File: src/rtl/mips_pkg.sv
// Shared datapath constants for the MIPS routing blocks.
package mips_pkg;
    localparam int   WORD_W   = 32;
    localparam logic SEL_OUT0 = 1'b0;
    localparam logic SEL_OUT1 = 1'b1;
endpackage

File: src/rtl/word_fifo.sv
// Small word FIFO with occupancy counter. The head word is read straight from
// the storage array, so a word written at one edge is visible only after it.
// Full and empty are decided by the counter, never by pointer comparison.
module word_fifo
    import mips_pkg::*;
#(
    parameter int DEPTH = 2,
    parameter int CNT_W = 2
) (
    input  logic              clk,
    input  logic              rst_n,
    input  logic              push,
    input  logic [WORD_W-1:0] push_data,
    input  logic              pop,
    output logic [WORD_W-1:0] head_data,
    output logic [CNT_W-1:0]  count,
    output logic              full,
    output logic              empty
);
    localparam int PTR_W = (DEPTH > 1) ? $clog2(DEPTH) : 1;

    logic [WORD_W-1:0] mem_reg [DEPTH];
    logic [PTR_W-1:0]  wr_ptr_reg;
    logic [PTR_W-1:0]  rd_ptr_reg;
    logic [CNT_W-1:0]  count_reg;
    logic [CNT_W-1:0]  count_next;
    logic              do_push;
    logic              do_pop;

    assign full      = (count_reg == CNT_W'(DEPTH));
    assign empty     = (count_reg == '0);
    assign do_push   = push & ~full;
    assign do_pop    = pop & ~empty;
    assign head_data = mem_reg[rd_ptr_reg];
    assign count     = count_reg;

    // Occupancy update: a simultaneous push and pop leaves the count unchanged.
    always_comb begin
        count_next = count_reg;
        case ({do_push, do_pop})
            2'b10:   count_next = count_reg + 1'b1;
            2'b01:   count_next = count_reg - 1'b1;
            default: count_next = count_reg;
        endcase
    end

    // Pointers and counter; pointers wrap naturally modulo DEPTH.
    always_ff @(posedge clk) begin
        if (!rst_n) begin
            wr_ptr_reg <= '0;
            rd_ptr_reg <= '0;
            count_reg  <= '0;
        end else begin
            if (do_push) wr_ptr_reg <= wr_ptr_reg + 1'b1;
            if (do_pop)  rd_ptr_reg <= rd_ptr_reg + 1'b1;
            count_reg <= count_next;
        end
    end

    // Storage array; cleared on reset so the head word reads zero afterwards.
    always_ff @(posedge clk) begin
        if (!rst_n) begin
            for (int i = 0; i < DEPTH; i++) mem_reg[i] <= '0;
        end else if (do_push) begin
            mem_reg[wr_ptr_reg] <= push_data;
        end
    end
endmodule

File: src/rtl/demux32bit_buf.sv
// Registered 1-to-2 word demultiplexer: each accepted word is buffered in the
// FIFO chosen by sel. in_ready looks only at sel and registered occupancy, so
// there is no combinational path from either consumer's ready to the producer.
module demux32bit_buf
    import mips_pkg::*;
#(
    parameter int DEPTH = 2,
    parameter int CNT_W = 2
) (
    input  logic              clk,
    input  logic              rst_n,
    input  logic [WORD_W-1:0] Data_in,
    input  logic              sel,
    input  logic              in_valid,
    output logic              in_ready,
    output logic [WORD_W-1:0] Data_out_0,
    output logic              out_valid_0,
    input  logic              out_ready_0,
    output logic [WORD_W-1:0] Data_out_1,
    output logic              out_valid_1,
    input  logic              out_ready_1,
    output logic [CNT_W-1:0]  count_0,
    output logic [CNT_W-1:0]  count_1
);
    logic full_0, full_1;
    logic empty_0, empty_1;
    logic push_0, push_1;

    // Destination decode and ready mux.
    always_comb begin
        in_ready = (sel == SEL_OUT0) ? ~full_0 : ~full_1;
        push_0   = in_valid & in_ready & (sel == SEL_OUT0);
        push_1   = in_valid & in_ready & (sel == SEL_OUT1);
    end

    assign out_valid_0 = ~empty_0;
    assign out_valid_1 = ~empty_1;

    word_fifo #(.DEPTH(DEPTH), .CNT_W(CNT_W)) u_fifo_0 (
        .clk       (clk),
        .rst_n     (rst_n),
        .push      (push_0),
        .push_data (Data_in),
        .pop       (out_ready_0),
        .head_data (Data_out_0),
        .count     (count_0),
        .full      (full_0),
        .empty     (empty_0)
    );

    word_fifo #(.DEPTH(DEPTH), .CNT_W(CNT_W)) u_fifo_1 (
        .clk       (clk),
        .rst_n     (rst_n),
        .push      (push_1),
        .push_data (Data_in),
        .pop       (out_ready_1),
        .head_data (Data_out_1),
        .count     (count_1),
        .full      (full_1),
        .empty     (empty_1)
    );
endmodule

File: config.mk
export PLATFORM = asap7
export DESIGN_NAME = demux32bit_buf
export DESIGN_NICKNAME = d
export VERILOG_FILES = /design/src/rtl/mips_pkg.sv /design/src/rtl/word_fifo.sv /design/src/rtl/demux32bit_buf.sv
export SDC_FILE = /design/constraint.sdc
export NUM_CORES = 1
export LEC_CHECK = 0
export BUFFER_PORTS_ARGS = -buffer_cell BUFx2_ASAP7_75t_R
export CAP_MARGIN = 20
export CORE_UTILIZATION = 40
export CORNER = TC
export DETAILED_ROUTE_END_ITERATION = 16
export PLACE_DENSITY = 0.59
export SETUP_SLACK_MARGIN = 15.0
export SYNTH_ARGS = -nofsm -noshare
export SYNTH_HDL_FRONTEND = slang
export SYNTH_SLANG_ARGS = --single-unit
File: constraint.sdc
# times in ps, capacitances in fF
create_clock -name clk -period 285 [get_ports clk]
set_input_delay 14.25 -clock clk [delete_from_list [all_inputs] [get_ports clk]]
set_output_delay 14.25 -clock clk [all_outputs]
set_load 0.5 [all_outputs]
# After elaboration in Yosys (flattened, before gate mapping)

Memory sizes are Yosys's and may differ from the RTL's. A register that Yosys moved wholly into a read port is not among the register bits.
Cells that the tools add are included.

$add $sub $neg: 8
$mul: 0
Divide/modulo/power cells: 0
Order comparisons: 0
Equal/unequal tests: 6
Shift operators: 0
Mux-type cells: 20
Bitwise logic cells: 12
Reduce and logical (&&, ||, !) cells: 6

Operators by type and width:

| cell                                                                  | number |
|---|---|
| 32-bit 2-to-1 mux                                                     | 2 |
| 32-bit OR reduction                                                   | 2 |
| 1-bit 2-to-1 mux                                                      | 16 |
| 2-bit equality test, second input constant                            | 4 |
| 2-bit case mux with 2 select lines                                    | 2 |
| 1-bit bitwise AND                                                     | 7 |
| 1-bit inverter                                                        | 5 |
| 1-bit adder, second input constant                                    | 4 |
| 2-bit by 1-bit adder with 2-bit output, second input constant         | 2 |
| 2-bit by 1-bit equality test with 1-bit output, second input constant | 2 |
| 2-bit logical NOT                                                     | 2 |
| 2-bit nonzero test                                                    | 2 |
| 2-bit by 1-bit subtractor with 2-bit output, second input constant    | 2 |

Bits in registers: 8
Latch bits: 0
RAM bits: 128
Bits in read-only memories: 0
Input bits: 38
Output and inout port bits: 71
Logic and storage cells: 60
Memories kept: 2

Memories:

| memory           | depth | width | read ports | clocked after Yosys merged registers in | wr ports | RTL line        | RTL |
|---|---|---|---|---|---|---|---|
| u_fifo_0.mem_reg | 2     | 32    | 1          | 1                                       | 2        | word_fifo.sv:22 | `logic [WORD_W-1:0] mem_reg [DEPTH];` |
| u_fifo_1.mem_reg | 2     | 32    | 1          | 1                                       | 2        | word_fifo.sv:22 |  |

# Longest topological paths before layout

Gate-level depths: netlist of the first run.

Depth after elaboration: 11
Mapped depth: 6
Mapped depth without buffers: 4

# By module

A second synthesis of the first run with hierarchy kept.

Cells, all modules: 639
Area total of the unflattened synthesis: 83.850 sq um

Modules (own cells, without submodules):

| module         | times used | cells an instance | area each (sq um) | sequential area each (sq um) |
|---|---|---|---|---|
| word_fifo      | 2          | 315               | 41.626            | 20.120 |
| demux32bit_buf | 1          | 9                 | 0.598             | 0.000 |

# Least setup slack after synthesis of the first run

OpenSTA, ideal clock, no wires.

Path kind: flip-flop to flip-flop
Start point: reg u_fifo_0.count_reg[0], in the netlist u_fifo_0.count[0]
End point: mem u_fifo_0.mem_reg[1][0]
Setup time: 19.8 ps
Data arrival time: 210.8 ps
Required time: 265.2 ps
Setup slack: 54.4 ps
Cell stages (with the launch flop): 7
Path buffers: 2
Path through: DFFHQNx1 INVx2 OA211x2 BUFx6f NAND2x1 BUFx3 AO21x1

RTL lines:

| what                     | RTL line        | RTL |
|---|---|---|
| start: declaration       | word_fifo.sv:25 | `logic [CNT_W-1:0] count_reg;` |
| start signal: assignment | word_fifo.sv:56 | `count_reg <= count_next;` |
| end: declaration         | word_fifo.sv:22 |  |

==> results.json, run 1 <==
{
  "run_status": "finished, final reports clean",
  "drc": 0,
  "postSynth.asyncResetShare_pct": 0,
  "timing.critical_path.arrival_ps": 267,
  "clkSinkCount": 138,
  "detailedPlacementHpwl_mm": 1.23,
  "final_weighted_congestion_of_routability_driven_global_placement": 0.531,
  "fin_worst_hold_slack_ps": 6.36,
  "static_leakage_nw": 131,
  "timing.final.max_slew_violations": 0,
  "grt_max_degree": 140,
  "max-slew-margin-rel_pct": 32.5,
  "yosysMostFrequentCell": "DFFHQNx1",
  "finish.cell_count_without_fillers": 1126,
  "power-per-cell-area_mw_per_mm2": 12100,
  "first_global_vias": 6744,
  "maxcap_viol_count": 0,
  "pin_count": 109,
  "irDropWorstVdd_mv": 4.11,
  "crit_path_max_incr_delay_ps": 71,
  "core_sq_um": 229,
  "detailedRoute.firstIterationViolations": 149,
  "critical-path-slowest-cell": "DFFHQNx2",
  "worst-slew-pin-transition_ps": 216,
  "vias": 7474,
  "floorplan.rows": 56,
  "finalHoldViolCount": 0,
  "synthesis.nets": 808,
  "clk-insertion-delay-late_ps": 83,
  "synth_seq_area_share_pct": 43.3,
  "clkSlewWorstSetupHoldPaths_ps": 14,
  "ctsRootBufferMaster": "BUFx4",
  "fp.dieH_um": 17.2,
  "total_power_mw": 1.48,
  "tritoncts_buffer_count": 17,
  "synth.lib_cells_used.distinct": 20,
  "wl_mm": 2.21,
  "h-tree-depth": 4,
  "rsz0062_at_grt": "true",
  "first_pass_grt_wire_length_mm": 3.27,
  "wl_per_cell_um": 1.96,
  "critical_path.startpoint_type": "register",
  "cp-end-kind": "primary output",
  "rrSetupSlack_ps": 29,
  "synthesis.area_sq_um": 93.0,
  "max_freq_ghz": 3.56,
  "fin_skew_ps": 5.05,
  "drt_pre_antenna_iters": 4,
  "synth_top_flop_cell": "DFFHQNx1",
  "area.growth.synth_to_final_pct": 31.8,
  "tritoncts_clock_tree": "done",
  "seq_area_sq_um": 40.3,
  "timing.final.ws_setup_ps": 4.21,
  "timing.hold.worst.class": "in2reg",
  "crit_chain": "BUFx3 -> BUFx12f -> NAND2x1 -> OA21x2 -> BUFx2",
  "critical-path-top-delay-family": "flip-flops",
  "crit_fanout": 21,
  "num-nets-final": 1040,
  "ys_top_cells_by_area": "DFFHQNx1 (43%), AO32x1 (8.2%), OA21x2 (7.9%), AND3x1 (6.8%), AND2x2 (6.6%)",
  "post_drt_via_cell_ratio": 6.64,
  "synth.largest_area_cell": "DFFHQNx1",
  "avgSynthCellArea_sq_um": 0.121,
  "drive_gt1_share_pct": 49.9,
  "cts-root-to-sink-buffers": 2,
  "antenna_cells_inserted": 0,
  "initial_core_util_pct": 40.5,
  "critical_path_buf_inv_count": 3,
  "postSynthCellCount": 770,
  "floorplan.die_area_sq_um": 297,
  "synth.top_cells.by_count": "DFFHQNx1 (138), INVx1 (135), AND3x1 (72), OA21x2 (72)",
  "ys_ff_latch": 138,
  "synth_top_cell_area_share_pct": 43.3,
  "globalRouteTotalUtil_pct": 8.45,
  "post-route-min-period_ps": 281,
  "post-place-ws_ps": 35.4,
  "area_used_by_multi_input_combinational_logic_sq_um": 44.0,
  "final.period_utilization_pct": 98.5,
  "number_of_nets_with_antenna_violations_after_routing": 0,
  "yosysWarningCount": 1,
  "grt.overflow.total": 0,
  "cp_data_required_time_ps": 271,
  "worst-setup-path-type": "reg2out",
  "fillerInstances": 1272,
  "setup_viol": 0,
  "place_inst": 945,
  "floorplan.die.width_um": 17.2,
  "port_buffers": 108
}
-- per-stage QoR --
step	cell area [sq um]	utilization, %	setup TNS (ps)
final	123	53.4	0
after global routing	123	53.4	-83.7
after CTS	116	50.6	0
after detailed placement	101	43.8	0
after global placement	101	43.8	0
after floorplan	93.0	-	0
-- kinds of logic after synthesis --
kind of cell | after synthesis | share of synthesized area, %
AOI/OAI and AO/OA | 213 | 23.6
buffers and inverters | 199 | 12.1
DFF | 138 | 43.3
and+or+nand+nor | 218 | 20.7
xor gates and xnor gates | 2 | 0.345
-- cells in the final DEF (no fill, tap or decap) --
master    synthesis  routed
AO21x1           67      67
BUFx10            0      19
BUFx4             0       2
OR3x1             1       1
BUFx6f            8       7
BUFx24            0       1
OA211x2           5       5
INVx2             3       4
BUFx4f            0       5
NAND2x2           0      44
BUFx16f           0       2
DFFHQNx1        138     136
AND2x4            2       2
NAND2x1          70      26
INVx3             0       3
INVx1           135     134
AOI21x1           3       3
OR4x1             1       1
AND4x1            2       2
AND3x1           72      72
OA21x2           72      72
AO32x1           65      65
AOI211x1          1       1
BUFx2            41     201
BUFx3            12      56
XNOR2x2           2       2
BUFx12f           0       9
DFFHQNx2          0       2
AND2x2           70      70
-- cell type report --
cell class / instances / area share [%]
tap: 112 / 2.67
inverter: 138 / 4.97
clock buffer: 28 / 4.20
multi-input combinational: 433 / 35.9
clock inverter: 3 / 0.178
timing repair buffer: 274 / 19.2
sequential: 138 / 32.9
-- report_power, final --
part | internal, mW | switching [mW]
registers | 0.610 | 0.0185
logic | 0.149 | 0.113
clock network | 0.366 | 0.224
-- what timing repair did --
item | 4_1_cts | 5_1_grt
setup buffers | 0 | 5
endpoints found under the hold margin | 135 | 1
resized for setup | 13 | 114
gates cloned | 0 | 10
hold buffers | 134 | 1
pin swaps | 0 | 19
endpoints found under the setup margin | 64 | 65
-- tightest hold or removal path, cell delays in order --
cell and delay [ps]:
BUFx2 13, BUFx2 20, BUFx2 22, AOI21x1 11
OA21x2 23
-- final timing paths --
| kind | depth (start not counted) | endpoint | startpoint |
|---|---|---|---|
| worst max-delay path | 5 | Data_out_0[19] | register |
| worst min-delay path | 5 | register | out_ready_0 |
| worst max register to register | 5 | u_fifo_0.mem_reg[0][2] | u_fifo_0.count[0] |
| worst min register to register | 2 | u_fifo_0.mem_reg[0][13] | u_fifo_0.mem_reg[0][13] |
-- layer usage --
layer | up-vias | GRT usage, % | wire length, um
M1 | 3013 | - | -
M2 | 4000 | 20.0 | 913
M3 | 384 | 16.3 | 1060
M4 | 77 | 2.89 | 177
M5 | 0 | 2.18 | 57
M6 | 0 | 0 | 0
M7 | - | 0 | 0
Note: power is estimated with default switching activity, not from simulation.
==> run 2: changes to the inputs <==
--- a/config.mk
+++ b/config.mk
@@ -11,7 +11,7 @@
 export CORNER = TC
 export DETAILED_ROUTE_END_ITERATION = 16
 export PLACE_DENSITY = 0.59
-export SETUP_SLACK_MARGIN = 15.0
+export SETUP_SLACK_MARGIN = 2.0
 export SYNTH_ARGS = -nofsm -noshare
 export SYNTH_HDL_FRONTEND = slang
 export SYNTH_SLANG_ARGS = --single-unit
==> results.json, run 2 (synthesis gave the netlist of run 1 again) <==
{
  "irDropWorstVdd_mv": 4.12,
  "area_used_by_multi_input_combinational_logic_sq_um": 42.0,
  "cts-root-to-sink-buffers": 2,
  "cellInternalPower_mw": 1.10,
  "fin_skew_ps": 5.27,
  "tritoncts_clock_tree": "done",
  "fp.dieH_um": 17.2,
  "detailedRoute.firstIterationViolations": 179,
  "vias": 7370,
  "num-nets-final": 1028,
  "run_status": "finished, final reports clean",
  "power.combinational.fraction_pct": 16.0,
  "number_of_nets_with_antenna_violations_after_routing": 0,
  "clkSlewWorstSetupHoldPaths_ps": 14,
  "timing.final.ws_setup_ps": 5.11,
  "grt.overflow.total": 0,
  "crit_fanout": 22,
  "setup_viol": 0,
  "floorplan.die.width_um": 17.2,
  "detailedPlacementHpwl_mm": 1.23,
  "layout.cells.most_common": "BUFx2",
  "floorplan.rows": 56,
  "power.switching_fraction_pct": 23.7,
  "critical_path.startpoint_type": "register",
  "wl_mm": 2.12,
  "power-per-cell-area_mw_per_mm2": 12300,
  "rrSetupSlack_ps": 29,
  "first_global_vias": 6750,
  "globalRouteTotalUtil_pct": 8.45,
  "antenna_cells_inserted": 0,
  "drive_gt1_share_pct": 45.8,
  "pin_count": 109,
  "grt_max_degree": 140,
  "drt_pre_antenna_iters": 4,
  "post-route-min-period_ps": 280,
  "clk-insertion-delay-late_ps": 84,
  "final.period_utilization_pct": 98.2,
  "cp-end-kind": "primary output",
  "initial_core_util_pct": 40.5,
  "r2r_end": "u_fifo_1.mem_reg[0][8]",
  "timing.hold.worst.class": "in2reg",
  "maxcap_viol_count": 0,
  "rsz0062_at_grt": "true",
  "layout_common_cells": "BUFx2 (242), DFFHQNx1 (136), INVx1 (135)",
  "port_buffers": 108,
  "post-place-ws_ps": 35.4,
  "ctsRootBufferMaster": "BUFx4",
  "total_power_mw": 1.45,
  "timing.critical_path.arrival_ps": 266,
  "h-tree-depth": 4,
  "clkSinkCount": 138,
  "tritoncts_buffer_count": 17,
  "max-slew-margin-rel_pct": 2.66,
  "p_sw_mw": 0.344,
  "p_seq_share_pct": 43.3,
  "area.growth.synth_to_final_pct": 26.3,
  "timing.final.max_slew_violations": 0,
  "reg2reg_depth": 6,
  "crit-reg2reg-launch": "u_fifo_1.count[0]",
  "drc": 0,
  "worst-setup-path-type": "reg2out",
  "final_weighted_congestion_of_routability_driven_global_placement": 0.531,
  "clock_power_share_pct": 40.7,
  "floorplan.die_area_sq_um": 297,
  "seq_area_sq_um": 40.3,
  "min-delay-start": "out_ready_0",
  "max_freq_ghz": 3.57,
  "setup_tns_ps": 0,
  "core_sq_um": 229,
  "worst-slew-pin-transition_ps": 311,
  "fillerInstances": 1289,
  "cp_data_required_time_ps": 271,
  "timing.hold.worst_path_depth": 5,
  "post_drt_via_cell_ratio": 6.62,
  "finalHoldViolCount": 0,
  "first_pass_grt_wire_length_mm": 3.27,
  "wl_per_cell_um": 1.91,
  "static_leakage_nw": 119
}
run 2: cell count changes in the layout (fill, tap and decap cells not counted):
| cell | delta |
|---|---|
| NAND2x2 | -34 |
| BUFx12f | -9 |
| INVx1 | +1 |
| NAND2x1 | +34 |
| BUFx6f | -3 |
| BUFx8 | +2 |
| BUFx4 | -1 |
| BUFx3 | -43 |
| BUFx10 | +1 |
| INVx2 | -1 |
| BUFx2 | +41 |
run 2: metal layers:
layer	part of all wire, %	GRT usage (%)	routed length, um
M3	48	16.2	1010
M4	8.1	2.89	172
M7	0	0	0
M2	42	20.0	882
M5	2.6	2.18	55
M6	0	0	0
run 2: worst max path at each step:
stage | start | endpoint | slack (ps) | cells past startpoint
global route | register | Data_out_0[27] | -6 | 4
finish | register | Data_out_0[27] | 5 | 4
CTS | register | Data_out_0[1] | 3 | 4
detailed placement | u_fifo_1.count[0] | u_fifo_1.mem_reg[1][9] | 35 | 5
floorplan | u_fifo_0.count[0] | u_fifo_0.mem_reg[1][0] | 54 | 6
global placement | u_fifo_1.count[0] | u_fifo_1.mem_reg[1][10] | 38 | 5
run 2: power by group through the flow:
stage / sequential, mW / combinational, mW / clock (mW)
4_1_cts: 0.625 / 0.226 / 0.595
3_5_place_dp: 0.642 / 0.195 / 0
6_report: 0.626 / 0.232 / 0.589
2_1_floorplan: 0.641 / 0.136 / 0
5_1_grt: 0.627 / 0.245 / 0.615
3_3_place_gp: 0.642 / 0.195 / 0
run 2: worst max-delay path: stages, from the launching register on:
cell	delay (ps)
DFFHQNx2	76
BUFx6f	35
NAND2x1	19
OA21x2	23
BUFx2	17
run 2: metrics by stage:
stage          std cells  hold WS, ps  instance area (sq um)  utilization (%)
3_5_place_dp         945         43.1                    101             43.8
2_1_floorplan        770         21.2                   93.0                -
3_3_place_gp         945         43.1                    101             43.8
5_1_grt             1114         2.31                    117             51.2
6_report            1114         5.25                    117             51.2
4_1_cts             1110        0.746                    116             50.5
run 2: final cells by class:
cell class | instances | area share, %
Multi-Input combinational cell | 433 | 35.8
Sequential cell | 138 | 34.3
Timing Repair Buffer | 262 | 17.4
Inverter | 138 | 5.18
Clock buffer | 28 | 4.38
Tap cell | 112 | 2.78
Clock inverter | 3 | 0.186
run 2: timing repair:
item	CTS	global route
setup buffers	0	0
endpoints found under the setup margin	52	50
pin swaps	0	2
resized for setup	6	22
hold endpoints to repair	135	1
gates cloned	0	3
hold buffers	134	1
==> run 3: changes to the inputs <==
--- a/config.mk
+++ b/config.mk
@@ -7,10 +7,11 @@
 export LEC_CHECK = 0
 export BUFFER_PORTS_ARGS = -buffer_cell BUFx2_ASAP7_75t_R
 export CAP_MARGIN = 20
+export CORE_MARGIN = 0.5
 export CORE_UTILIZATION = 40
 export CORNER = TC
 export DETAILED_ROUTE_END_ITERATION = 16
-export PLACE_DENSITY = 0.59
+export PLACE_DENSITY = 0.61
 export SETUP_SLACK_MARGIN = 2.0
 export SYNTH_ARGS = -nofsm -noshare
 export SYNTH_HDL_FRONTEND = slang
==> constraint.sdc (replaced) <==
# times in ps, capacitances in fF
create_clock -name clk -period 224 [get_ports clk]
set_input_delay 11.2 -clock clk [delete_from_list [all_inputs] [get_ports clk]]
set_output_delay 11.2 -clock clk [all_outputs]
set_load 0.5 [all_outputs]
==> results.json, run 3 (synthesis gave the netlist of run 1 again) <==
{
  "max-slew-margin-rel_pct": 54.7,
  "grt.overflow.total": 0,
  "initial_core_util_pct": 40.5,
  "maxcap_viol_count": 0,
  "cp-end-kind": "primary output",
  "detailedPlacementHpwl_mm": 1.24,
  "number_of_nets_with_antenna_violations_after_routing": 0,
  "detailedRoute.firstIterationViolations": 141,
  "static_leakage_nw": 137,
  "rrSetupSlack_ps": -17,
  "fillerInstances": 1214,
  "reg2reg_depth": 7,
  "setup_tns_ps": -3301,
  "fp.dieH_um": 16.2,
  "grt_max_degree": 140,
  "timing.hold.worst.class": "in2reg",
  "timing.final.max_slew_violations": 0,
  "first_pass_grt_wire_length_mm": 3.37,
  "tritoncts_clock_tree": "done",
  "final.period_utilization_pct": 121,
  "floorplan.die_area_sq_um": 264,
  "timing.critical_path.arrival_ps": 259,
  "core_sq_um": 229,
  "timing.hold.worst_path_depth": 3,
  "final_weighted_congestion_of_routability_driven_global_placement": 0.541,
  "antenna_cells_inserted": 0,
  "worst-setup-path-type": "reg2out",
  "first_global_vias": 6810,
  "fin_skew_ps": 4.62,
  "floorplan.die.width_um": 16.2,
  "post-route-min-period_ps": 270,
  "layout.cells.most_common": "BUFx2",
  "wl_mm": 2.33,
  "placed_inst_area_sq_um": 102,
  "r2r_end": "u_fifo_0.mem_reg[1][2]",
  "clkSinkCount": 138,
  "min-delay-start": "rst_n",
  "floorplan.rows": 56,
  "vias": 7705,
  "cp_data_required_time_ps": 213,
  "finalHoldViolCount": 3,
  "max_freq_ghz": 3.70,
  "post_drt_via_cell_ratio": 6.76,
  "power-per-cell-area_mw_per_mm2": 14800,
  "port_buffers": 108,
  "fin_worst_hold_slack_ps": -1.56,
  "clkSlewWorstSetupHoldPaths_ps": 15,
  "cts-root-to-sink-buffers": 2,
  "crit-reg2reg-launch": "u_fifo_0.count[0]",
  "h-tree-depth": 4,
  "worst-slew-pin-transition_ps": 145,
  "drive_gt1_share_pct": 48.4,
  "globalRouteTotalUtil_pct": 10.0,
  "tritoncts_buffer_count": 17,
  "rsz0062_at_grt": "true",
  "violations": "negative hold slack, negative setup slack",
  "num-nets-final": 1056,
  "place_inst": 959,
  "total_power_mw": 1.85,
  "ctsRootBufferMaster": "BUFx4",
  "run_status": "finished with violations",
  "area.growth.synth_to_final_pct": 33.9,
  "post-place-ws_ps": 2.14,
  "irDropWorstVdd_mv": 4.93,
  "final_util_pct": 54.3,
  "final_cell_area_sq_um": 125,
  "setup_viol": 131,
  "clk-insertion-delay-late_ps": 83,
  "timing.final.ws_setup_ps": -46.1,
  "critical_path.startpoint_type": "register",
  "wl_per_cell_um": 2.04,
  "layout_common_cells": "BUFx2 (196), DFFHQNx1 (136), INVx1 (133)",
  "crit_fanout": 8,
  "drt_pre_antenna_iters": 4,
  "pin_count": 109,
  "drc": 0,
  "finish.cell_count_without_fillers": 1140
}
==> run 3: critical path, stage by stage, from the launching register on <==
cell	delay [ps]
DFFHQNx2	59
BUFx6f	28
BUFx12f	26
NAND2x1	13
OA21x2	24
BUFx2	18
==> run 3: final cells by class <==
type                       instances  area (sq um)  share of cell area [%]
clock inverter                     5         0.365                   0.293
tap                              112          3.27                    2.62
sequential                       138          40.3                    32.3
clock buffer                      24          4.64                    3.72
timing repair buffer             287          26.7                    21.4
multi-input combinational        436          43.2                    34.7
inverter                         138          6.14                    4.93
==> run 3: how the worst max path moves through the flow <==
stage	end	slack (ps)
after CTS	Data_out_1[4]	-44
after detailed placement	u_fifo_0.mem_reg[1][30]	2
after floorplan	u_fifo_0.mem_reg[1][0]	1
after global routing	Data_out_1[0]	-55
final	Data_out_1[22]	-46
after global placement	u_fifo_0.mem_reg[1][30]	8
==> run 3: report_power, final <==
part	internal (mW)	leakage (nW)	switching, mW
registers	0.776	30.6	0.0182
clock network	0.430	7.22	0.283
logic	0.191	99.6	0.149
total	1.40	137	0.450
==> run 3: what timing repair did <==
item,CTS,global route
hold buffers,106,1
setup endpoints to repair,68,142
pin swaps,2,12
endpoints found under the hold margin,135,1
resized for setup,62,63
setup buffers,9,14
cloned,7,15
==> run 3: metal layers <==
| metal | routed length, um | global-route usage (%) | part of all wire, % |
|---|---|---|---|
| M7 | 0 | 0 | 0 |
| M6 | 0 | 0 | 0 |
| M5 | 41 | 2.15 | 1.8 |
| M4 | 206 | 2.75 | 8.9 |
| M3 | 1150 | 19.8 | 49 |
| M2 | 930 | 24.3 | 40 |
